--- config.mk ---
export PLATFORM = asap7
export DESIGN_NAME = mem_bus_arbiter
export DESIGN_NICKNAME = d
export VERILOG_FILES = /design/src/rtl/mem_bus_arbiter.sv
export SDC_FILE = /design/constraint.sdc
export NUM_CORES = 1
export LEC_CHECK = 0
export BUFFER_PORTS_ARGS = -buffer_cell BUFx2_ASAP7_75t_R
export CAP_MARGIN = 10
export CORE_UTILIZATION = 45
export CORNER = TC
export DETAILED_ROUTE_END_ITERATION = 8
export GPL_TIMING_DRIVEN = 1
export PLACE_DENSITY = 0.75
export SLEW_MARGIN = 0
export SYNTH_ARGS = -nofsm -noshare
export SYNTH_HDL_FRONTEND = slang
export SYNTH_SLANG_ARGS = --single-unit
--- constraint.sdc ---
# times in ps, capacitances in fF
create_clock -name clk -period 630 [get_ports clk]
set_clock_uncertainty 15 [all_clocks]
set_input_delay 31.5 -clock clk [delete_from_list [all_inputs] [get_ports clk]]
set_output_delay 31.5 -clock clk [all_outputs]
set_load 0.5 [all_outputs]
--- src/rtl/mem_bus_arbiter.sv ---
`default_nettype none
// ============================================================================
// mem_bus_arbiter : round-robin arbiter/sequencer sharing one memory port
//                   between cache A and cache B, with sticky error reporting.
//                   Optional WAIT timeout enabled by macro MEMBUS_TIMEOUT_EN.
// Revision        : 1.0
// ============================================================================
module mem_bus_arbiter #(
   parameter int ADDR_W  = 16,
   parameter int WORD_W  = 16,
   parameter int TIMEOUT = 255
) (
   input  logic              clk,
   input  logic              reset,
   input  logic [1:0]        rwFromCacheA,
   input  logic [ADDR_W-1:0] addrFromCacheA,
   input  logic [WORD_W-1:0] dataFromCacheA,
   output logic [WORD_W-1:0] dataToCacheA,
   output logic              grantToCacheA,
   output logic              doneToCacheA,
   input  logic [1:0]        rwFromCacheB,
   input  logic [ADDR_W-1:0] addrFromCacheB,
   input  logic [WORD_W-1:0] dataFromCacheB,
   output logic [WORD_W-1:0] dataToCacheB,
   output logic              grantToCacheB,
   output logic              doneToCacheB,
   output logic              memReq,
   output logic              memWe,
   output logic [ADDR_W-1:0] memAddr,
   output logic [WORD_W-1:0] memWdata,
   input  logic [WORD_W-1:0] memRdata,
   input  logic              memAck,
   output logic [1:0]        errReg
);

   typedef enum logic [1:0] {
      S_IDLE  = 2'd0,
      S_ISSUE = 2'd1,
      S_WAIT  = 2'd2,
      S_DONE  = 2'd3
   } state_t;

   localparam logic [1:0] c_RW_RD   = 2'd1;
   localparam logic [1:0] c_RW_WT   = 2'd2;
   localparam logic [1:0] c_RW_BAD  = 2'd3;
   localparam logic [1:0] c_ERR_CMD = 2'd2;
   localparam logic [1:0] c_ERR_ACK = 2'd3;

   state_t r_state;
   logic   r_ownerB;   // 1 = cache B owns the current transaction
   logic   r_lastB;    // 1 = cache B was served last
   logic   r_isWr;

`ifdef MEMBUS_TIMEOUT_EN
   localparam logic [1:0] c_ERR_TO  = 2'd1;
   localparam logic [7:0] c_TO_LAST = 8'(TIMEOUT - 1);
   logic [7:0] r_toCnt;
`endif

   logic              w_reqA, w_reqB, w_badCmd, w_selB;
   logic [1:0]        w_selRw;
   logic [ADDR_W-1:0] w_selAddr;
   logic [WORD_W-1:0] w_selData;

   assign w_reqA    = (rwFromCacheA == c_RW_RD) || (rwFromCacheA == c_RW_WT);
   assign w_reqB    = (rwFromCacheB == c_RW_RD) || (rwFromCacheB == c_RW_WT);
   assign w_badCmd  = (rwFromCacheA == c_RW_BAD) || (rwFromCacheB == c_RW_BAD);
   // On a tie the cache that was not served last wins
   assign w_selB    = w_reqB && (!w_reqA || !r_lastB);
   assign w_selRw   = w_selB ? rwFromCacheB   : rwFromCacheA;
   assign w_selAddr = w_selB ? addrFromCacheB : addrFromCacheA;
   assign w_selData = w_selB ? dataFromCacheB : dataFromCacheA;

   always_ff @(posedge clk) begin
      if (reset) begin
         r_state       <= S_IDLE;
         r_ownerB      <= 1'b0;
         r_lastB       <= 1'b1;
         r_isWr        <= 1'b0;
         memReq        <= 1'b0;
         memWe         <= 1'b0;
         memAddr       <= '0;
         memWdata      <= '0;
         grantToCacheA <= 1'b0;
         grantToCacheB <= 1'b0;
         doneToCacheA  <= 1'b0;
         doneToCacheB  <= 1'b0;
         dataToCacheA  <= '0;
         dataToCacheB  <= '0;
         errReg        <= '0;
`ifdef MEMBUS_TIMEOUT_EN
         r_toCnt       <= '0;
`endif
      end else begin
         case (r_state)
            S_IDLE: begin
               if (w_badCmd) errReg <= c_ERR_CMD;
               if (memAck)   errReg <= c_ERR_ACK;
               if (w_reqA || w_reqB) begin
                  r_ownerB      <= w_selB;
                  r_isWr        <= (w_selRw == c_RW_WT);
                  memWe         <= (w_selRw == c_RW_WT);
                  memAddr       <= w_selAddr;
                  memWdata      <= w_selData;
                  memReq        <= 1'b1;
                  grantToCacheA <= !w_selB;
                  grantToCacheB <= w_selB;
                  r_state       <= S_ISSUE;
               end
            end
            S_ISSUE: begin
               memReq  <= 1'b0;
               memWe   <= 1'b0;
               if (memAck) errReg <= c_ERR_ACK;
`ifdef MEMBUS_TIMEOUT_EN
               r_toCnt <= '0;
`endif
               r_state <= S_WAIT;
            end
            S_WAIT: begin
               if (memAck) begin
                  if (!r_isWr) begin
                     if (r_ownerB) dataToCacheB <= memRdata;
                     else          dataToCacheA <= memRdata;
                  end
                  r_lastB      <= r_ownerB;
                  doneToCacheA <= !r_ownerB;
                  doneToCacheB <= r_ownerB;
                  r_state      <= S_DONE;
               end
`ifdef MEMBUS_TIMEOUT_EN
               // Abort on the TIMEOUT-th consecutive WAIT cycle without an ack
               else if (r_toCnt == c_TO_LAST) begin
                  if (!r_isWr) begin
                     if (r_ownerB) dataToCacheB <= '1;
                     else          dataToCacheA <= '1;
                  end
                  errReg       <= c_ERR_TO;
                  r_lastB      <= r_ownerB;
                  doneToCacheA <= !r_ownerB;
                  doneToCacheB <= r_ownerB;
                  r_state      <= S_DONE;
               end else begin
                  r_toCnt <= r_toCnt + 8'd1;
               end
`endif
            end
            S_DONE: begin
               if (memAck) errReg <= c_ERR_ACK;
               doneToCacheA  <= 1'b0;
               doneToCacheB  <= 1'b0;
               grantToCacheA <= 1'b0;
               grantToCacheB <= 1'b0;
               r_state       <= S_IDLE;
            end
            default: r_state <= S_IDLE;
         endcase
      end
   end

endmodule
`default_nettype wire

Word level (Yosys, flattened, before mapping)
Cells that the tools add are included.
- bitwise operators: 2
- mux-type cells: 21
- eq/ne operators: 14
- reductions and logical operators: 25
- operator list (cell ; count):
    $mux 16 ; 2
    $eq 2x2->1 const B ; 7
    $pmux 1 s2 ; 6
    $reduce_and 2->1 ; 6
    $mux 2 ; 5
    $pmux 2 s4 ; 1
    $reduce_and 4->1 ; 2
    $reduce_bool 2->1 ; 4
    $eq 2x1->1 const B ; 3
    $mux 1 ; 6
    $logic_or 1x1->1 ; 5
    $logic_not 1->1 ; 4
    $ne 2x2->1 const B ; 2
    $pmux 2 s2 ; 1
    $ne 3x3->1 const B ; 1
    $reduce_and 3->1 ; 1
    $logic_not 2->1 ; 1
    $ne 2x1->1 const B ; 1
    $not 1->1 ; 2
    $reduce_or 2->1 ; 1
    $logic_and 1x1->1 ; 1
- register bits: 77
- output and inout port bits: 72
- input port bits: 87
- word-level logic and storage cells: 77

Longest topological paths before layout
Gate-level depths: netlist of run 1.
- depth in word-level cells: 9
- gate-level depth with buffers: 7
- mapped depth without buffers: 4

Least setup slack after synthesis of run 1
No wires, ideal clock.
- kind: register to register
- from: reg r_state[0]
- to: reg dataToCacheB[2]
- period minus slack after synthesis: 247.1 ps
- required time: 594.9 ps
- stages on the path, launching flop included: 8
- buffers on the path: 3
- setup time: 20.1 ps
- arrival: 212.0 ps
- path slack: 382.9 ps
- cells stage by stage: DFFHQNx1 > BUFx6f > INVx5 > OR5x1 > BUFx6f > BUFx12f > NAND2x1 > OA211x2
- cells in the longest elaborated chain, start to end: 2
- ends and longest elaborated chain (item ; line ; source):
    start, declared ; 49 ; state_t r_state;
    start signal, assigned ; 76 ; r_state <= S_IDLE;
    start signal, assigned ; 108 ; r_state <= S_ISSUE;
    start signal, assigned ; 118 ; r_state <= S_WAIT;
    $eq 2x2->1 ; 95 ; case (r_state)
    $reduce_and 4->1 (no line) ; n/a ;
    end signal, assigned ; 123 ; if (r_ownerB) dataToCacheB <= memRdata;
    end, declared ; 24 ; output logic [WORD_W-1:0] dataToCacheB,
Every way passes these cells.
A chain may end at the register's enable or synchronous reset.

Worst setup path in the final report of run 1
- from: reg r_state[0]
- to: reg dataToCacheB[7]
Same word-level chain as after synthesis.

==> results of run 1 <==
==> cells by family after synthesis <==
logic type             Yosys count  synth area share, %
buffers and inverters          109                 13.9
flip-flops                      77                 45.9
AO/OA/AOI/OAI                   90                 23.1
AND/OR/NAND/NOR                 87                 15.8
XOR/XNOR                         4                 1.37
==> routing by layer <==
metal / share of wire [%] / wire length (µm) / GRT usage (%)
M2: 32 / 429 / 19.3
M3: 50 / 675 / 20.2
M4: 9.7 / 131 / 3.61
M5: 8.0 / 107 / 5.44
M6: 0 / 0 / 0
M7: 0 / 0 / 0
==> sequential cells by signal (all words and copies together) (netlist names) <==
signal	count
doneToCacheA	1
r_ownerB	1
memWdata	16
dataToCacheB	16
r_isWr	1
errReg	2
memWe	1
grantToCacheB	1
r_state	2
grantToCacheA	1
memAddr	16
memReq	1
doneToCacheB	1
r_lastB	1
dataToCacheA	16
==> metrics by stage <==
| step | cell area, µm² | cells |
|---|---|---|
| floorplan | 48.9 | 367 |
| finish | 73.9 | 759 |
| CTS | 70.4 | 711 |
| global route | 73.9 | 759 |
| global placement | 59.6 | 575 |
| detailed placement | 59.6 | 575 |
==> tightest hold or removal path: cells and delay by family <==
family,cells,cell delay (ps)
buffers and inverters,3,50
AO/OA/AOI/OAI,1,24
==> report_power, final <==
group / switching [W] / total, W / internal, W / leakage, nW
registers: 0.00000952 / 0.000183 / 0.000174 / 17.1
clock network: 0.0000490 / 0.000106 / 0.0000570 / 2.59
logic: 0.0000522 / 0.000121 / 0.0000686 / 48.7
total: 0.000111 / 0.000410 / 0.000300 / 68.4
==> area by class of cell <==
| class | count | area [µm²] |
|---|---|---|
| well taps | 76 | 2.22 |
| flip-flops and latches | 77 | 22.5 |
| fillers | 519 | 32.5 |
| clock buffers | 16 | 2.01 |
| repair buffers | 327 | 23.9 |
| multi-input cells | 181 | 19.7 |
| inverters | 82 | 3.67 |
==> layout by cell type, fill, tap and decap left out, types with 2 or more instances in the layout <==
cell,instances
AOI21x1,3
OR2x2,3
XOR2x2,2
OA21x2,9
BUFx2,336
BUFx4f,2
AND2x2,9
OA211x2,36
AO221x1,32
BUFx10,3
XNOR2x1,2
INVx1,80
NAND2x1,36
AO21x1,5
DFFHQNx1,77
OR5x1,2
AND3x1,34
==> path summary, 6_finish.rpt <==
path	start	endpoint	slack (ps)	cells after the start
setup / recovery	r_state[0]$_SDFFE_PP0P_	dataToCacheB[7]$_SDFFE_PP0P_	266	4
hold / removal	addrFromCacheB[12]	memAddr[12]$_SDFFE_PP0P_	6	4
setup reg to reg	r_state[0]$_SDFFE_PP0P_	dataToCacheB[7]$_SDFFE_PP0P_	266	4
hold reg to reg	r_ownerB$_SDFFE_PP0P_	doneToCacheB$_SDFFE_PP0P_	52	2
==> cells in the mapped netlist, types with 3 or more instances <==
cell,instances
AND2x2,9
AND3x1,34
AO21x1,5
AO221x1,32
AOI21x1,3
BUFx12f,4
BUFx2,17
BUFx6f,5
DFFHQNx1,77
INVx1,80
NAND2x1,36
OA211x2,36
OA21x2,9
OR2x2,3
==> flow_summary_export.csv, run 1 <==
group,metric,value,unit
route,post-route-drc-count,0,
global_route,grt_max_degree,73,
power_and_ir_drop,total_power,0.000410,W
clock_network,cts-root-buf,"BUFx2",
finish,fin_nets,765,
logic_synthesis,synth_nets,454,
timing,setup_slack,266,ps
setup_path,start_kind,"register",
power_and_ir_drop,peakVddDrop,2.53,mV
placed_design,place.gp.congestion,0.549,
clock_network,clock_tree.buffer_depth,2,
clock_network,cts.sinks,77,
logic_synthesis,yosysTopAreaCell,"DFFHQNx1",
setup_path,critical_path_class,"register to register",
timing,rsz0062_at_grt,"no",
logic_synthesis,yosysWarnings,1,
placed_design,io_buffers,158,
route,antenna_left,0,
logic_synthesis,yosysUniqueCellTypes,28,
power_and_ir_drop,p_per_area,5550,nW/µm²
route,drt_iter0_markers,224,
logic_synthesis,synth-async-reset-ratio,0,%
logic_synthesis,syn_inst,367,
floorplanning,start_util,46.0,%
worst_hold_path,worstHoldPathType,"input pin to register",
route,drt_pass1_iterations,4,
logic_synthesis,ys_seq_area_share,45.9,%
clock_network,cts_hold_buffers,120,
logic_synthesis,synthTopCellsByArea,"DFFHQNx1, AO221x1, OA211x2",
floorplanning,die_w,12.4,µm
global_route,grt_usage,9.91,%
global_route,grt_pass1_wl,1960,µm
global_route,grt-ovfl-total,0,
logic_synthesis,ys_seq_elements,77,
route,wire_per_inst,1.77,µm
floorplanning,die_h,12.4,µm
floorplanning,io_pins,159,
setup_path,path_buf_inv,1,
setup_path,critical-path-max-stage-delay,137,ps
timing,relSlewSlack,16.1,%
setup_path,cp.arrival,399,ps
route,wirelength,1340,µm
timing,fin_setup_tns,0,ps
finish,antenna_cells,0,
clock_network,clock_latency,64,ps
setup_path,path_delay_family,"simple AND/OR/NAND/NOR gates",
floorplanning,core.rowCount,38,
clock_network,cts_resized,0,
clock_network,clk_pin_slew,37,ps
power_and_ir_drop,p_leak,68.4,nW
timing,min_period,364,ps
clock_network,cts_made_buffers,9,
route,via_count,4685,
logic_synthesis,syn_area_per_cell,0.133,µm²
job,drv_cap,0,
route,avgViaCountPerCell,6.17,
timing,hold_viol,0,
finish,syn_to_final_growth,51.1,%
finish,drive_gt1_share,59.6,%
setup_path,slowest_stage,"OR5x1",
timing,drv_slew,0,
placed_design,hpwlAfterDp,794,µm
timing,setup_violations,0,
floorplanning,dieArea,154,µm²
clock_network,cts_tree,"done",
clock_network,h-tree-depth,3,
clock_network,post_cts.repair.setup_buffers,0,
logic_synthesis,synth.top_cell.area_share,45.9,%
timing,fmax,2750,MHz
setup_path,end_kind,"register",
logic_synthesis,ys.flop_type,"DFFHQNx1",
floorplanning,core_area,106,µm²
timing,period_share,57.8,%
timing,worst_hold_slack,6.23,ps
setup_path,path_cells,"INVx5 > OR5x1 > NAND2x1 > OA211x2",
global_route,grt_pass1_vias,4370,
placed_design,pre_cts_slack,279,ps
setup_path,crit_required,665,ps
timing,worstMarginPinSlew,268,ps
outcome,status,"completed",
logic_synthesis,synth_area,48.9,µm²
finish,final_util,69.5,%
setup_path,worstPathMaxFanout,32,
Note: power is estimated with default switching activity, not from simulation.
==> run 2, diff against run 1 <==
Settings changed: PLACE_DENSITY 0.75 to 0.78.
Clock period 630 ps to 310 ps, I/O delays scaled along.
==> flow_summary_export.csv, run 2 (synthesized netlist as in run 1, its figures left out) <==
group,metric,value,unit
finish,antenna_cells,0,
timing,hold_viol,12,
global_route,grt_max_degree,47,
finish,syn_to_final_growth,65.8,%
route,antenna_left,0,
finish,post_layout_nonfiller_instances,861,
route,drt_iter0_markers,141,
outcome,status,"finished, violations left",
clock_network,clock_latency,63,ps
global_route,grt_pass1_wl,1910,µm
floorplanning,dieArea,154,µm²
timing,drv_slew,0,
clock_network,cts_made_buffers,9,
floorplanning,die_w,12.4,µm
floorplanning,core.rowCount,38,
worst_hold_path,worstHoldEndpoint,"memWdata[15]$_SDFFE_PP0P_",
route,wl_m4,170,µm
finish,final_util,76.2,%
timing,worst_hold_slack,-8.12,ps
floorplanning,die_h,12.4,µm
power_and_ir_drop,peakVddDrop,4.41,mV
clock_network,cts-root-buf,"BUFx2",
floorplanning,start_util,46.0,%
finish,fill_cells,438,
outcome,violations,"negative hold slack",
timing,setup_slack,8.69,ps
finish,layout_common_cells,"BUFx2, INVx1, DFFHQNx1",
route,wl_m2,475,µm
setup_path,critical_path_class,"register to register",
power_and_ir_drop,p_per_area,9870,nW/µm²
timing,period_share,97.2,%
setup_path,r2r_cells,5,
global_route,grt-ovfl-total,0,
worst_hold_path,whs_path_depth,4,
placed_design,io_buffers,158,
placed_design,place.gp.congestion,0.531,
clock_network,clock_tree.buffer_depth,2,
timing,worstMarginPinSlew,101,ps
setup_path,worstReg2RegEnd,"memWdata[4]$_SDFFE_PP0P_",
timing,fmax,3320,MHz
route,wirelength,1620,µm
clock_network,cts_tree,"done",
clock_network,clk_pin_slew,37,ps
floorplanning,core_area,106,µm²
finish,mostFrequentLayoutCell,"BUFx2",
clock_network,h-tree-depth,3,
placed_design,hpwlAfterDp,808,µm
finish,fin_nets,868,
setup_path,reg2reg_slack,9,ps
timing,setup_violations,0,
placed_design,pre_cts_slack,28.4,ps
finish,drive_gt1_share,64.8,%
floorplanning,io_pins,159,
global_route,grt_pass1_vias,4370,
timing,relSlewSlack,68.4,%
setup_path,r2r_start,"r_state[0]$_SDFFE_PP0P_",
route,post-route-drc-count,0,
setup_path,end_kind,"register",
clock_network,cts.sinks,77,
global_route,grt_usage,9.49,%
route,via_count,5348,
power_and_ir_drop,total_power,0.000800,W
worst_hold_path,hp-start,"dataFromCacheB[15]",
setup_path,crit_required,348,ps
route,wire_per_inst,1.88,µm
setup_path,worstPathMaxFanout,32,
route,m3_length,845,µm
route,drt_pass1_iterations,4,
power_and_ir_drop,p_leak,75.6,nW
timing,min_period,301,ps
route,avgViaCountPerCell,6.21,
job,drv_cap,0,
placed_design,dp.cells,580,
setup_path,start_kind,"register",
worst_hold_path,worstHoldPathType,"input pin to register",
setup_path,cp.arrival,339,ps
timing,fin_setup_tns,0,ps
## run 2: worst max-delay path by stage
stage,start,end
after floorplan,r_state[0]$_SDFFE_PP0P_,dataToCacheB[2]$_SDFFE_PP0P_
after global placement,r_state[0]$_SDFFE_PP0P_,memAddr[11]$_SDFFE_PP0P_
after detailed placement,r_state[0]$_SDFFE_PP0P_,memAddr[15]$_SDFFE_PP0P_
after CTS,r_state[0]$_SDFFE_PP0P_,memWdata[11]$_SDFFE_PP0P_
after global routing,r_state[0]$_SDFFE_PP0P_,memWdata[4]$_SDFFE_PP0P_
final,r_state[0]$_SDFFE_PP0P_,memWdata[4]$_SDFFE_PP0P_
## run 2: layout make-up
type	instances	area, µm²	area share, %
flip-flops and latches	77	22.5	27.7
multi-input cells	181	19.7	24.3
inverters	82	3.67	4.53
clock buffers	12	1.14	1.40
well taps	76	2.22	2.73
repair buffers	430	31.7	39.1
clock inverters	3	0.219	0.270
## run 2: worst max-delay path, stage by stage, from the launching register on
cell,delay [ps]
DFFHQNx1,93
AND2x4,37
AND2x2,23
AND2x2,56
AO221x1,46
BUFx2,20
## run 2: layer usage
metal  part of all wire, %  track usage, %
M7                    0.25               0
M6                       0               0
M5                     7.4            4.49
M2                      29            19.6
M3                      52            18.5
M4                      11            4.24
## run 2: repair_timing
action | CTS | global route
endpoints found under the hold margin | 75 | 47
setup buffers | 0 | 0
gates resized for setup | 0 | 0
hold buffers | 122 | 144
## run 2: power by group
part,switching (W),internal (W),leakage [nW]
clock network,0.000101,0.0000631,1.53
logic,0.000114,0.000149,56.9
registers,0.0000199,0.000353,17.1
total,0.000235,0.000566,75.6
## run 2: stage by stage
stage / cell area (µm²) / hold slack, ps
2_1_floorplan: 48.9 / 12.3
3_3_place_gp: 60.4 / 27.5
3_5_place_dp: 60.4 / 27.7
4_1_cts: 70.6 / -48.0
5_1_grt: 81.1 / -12.3
6_report: 81.1 / -8.12
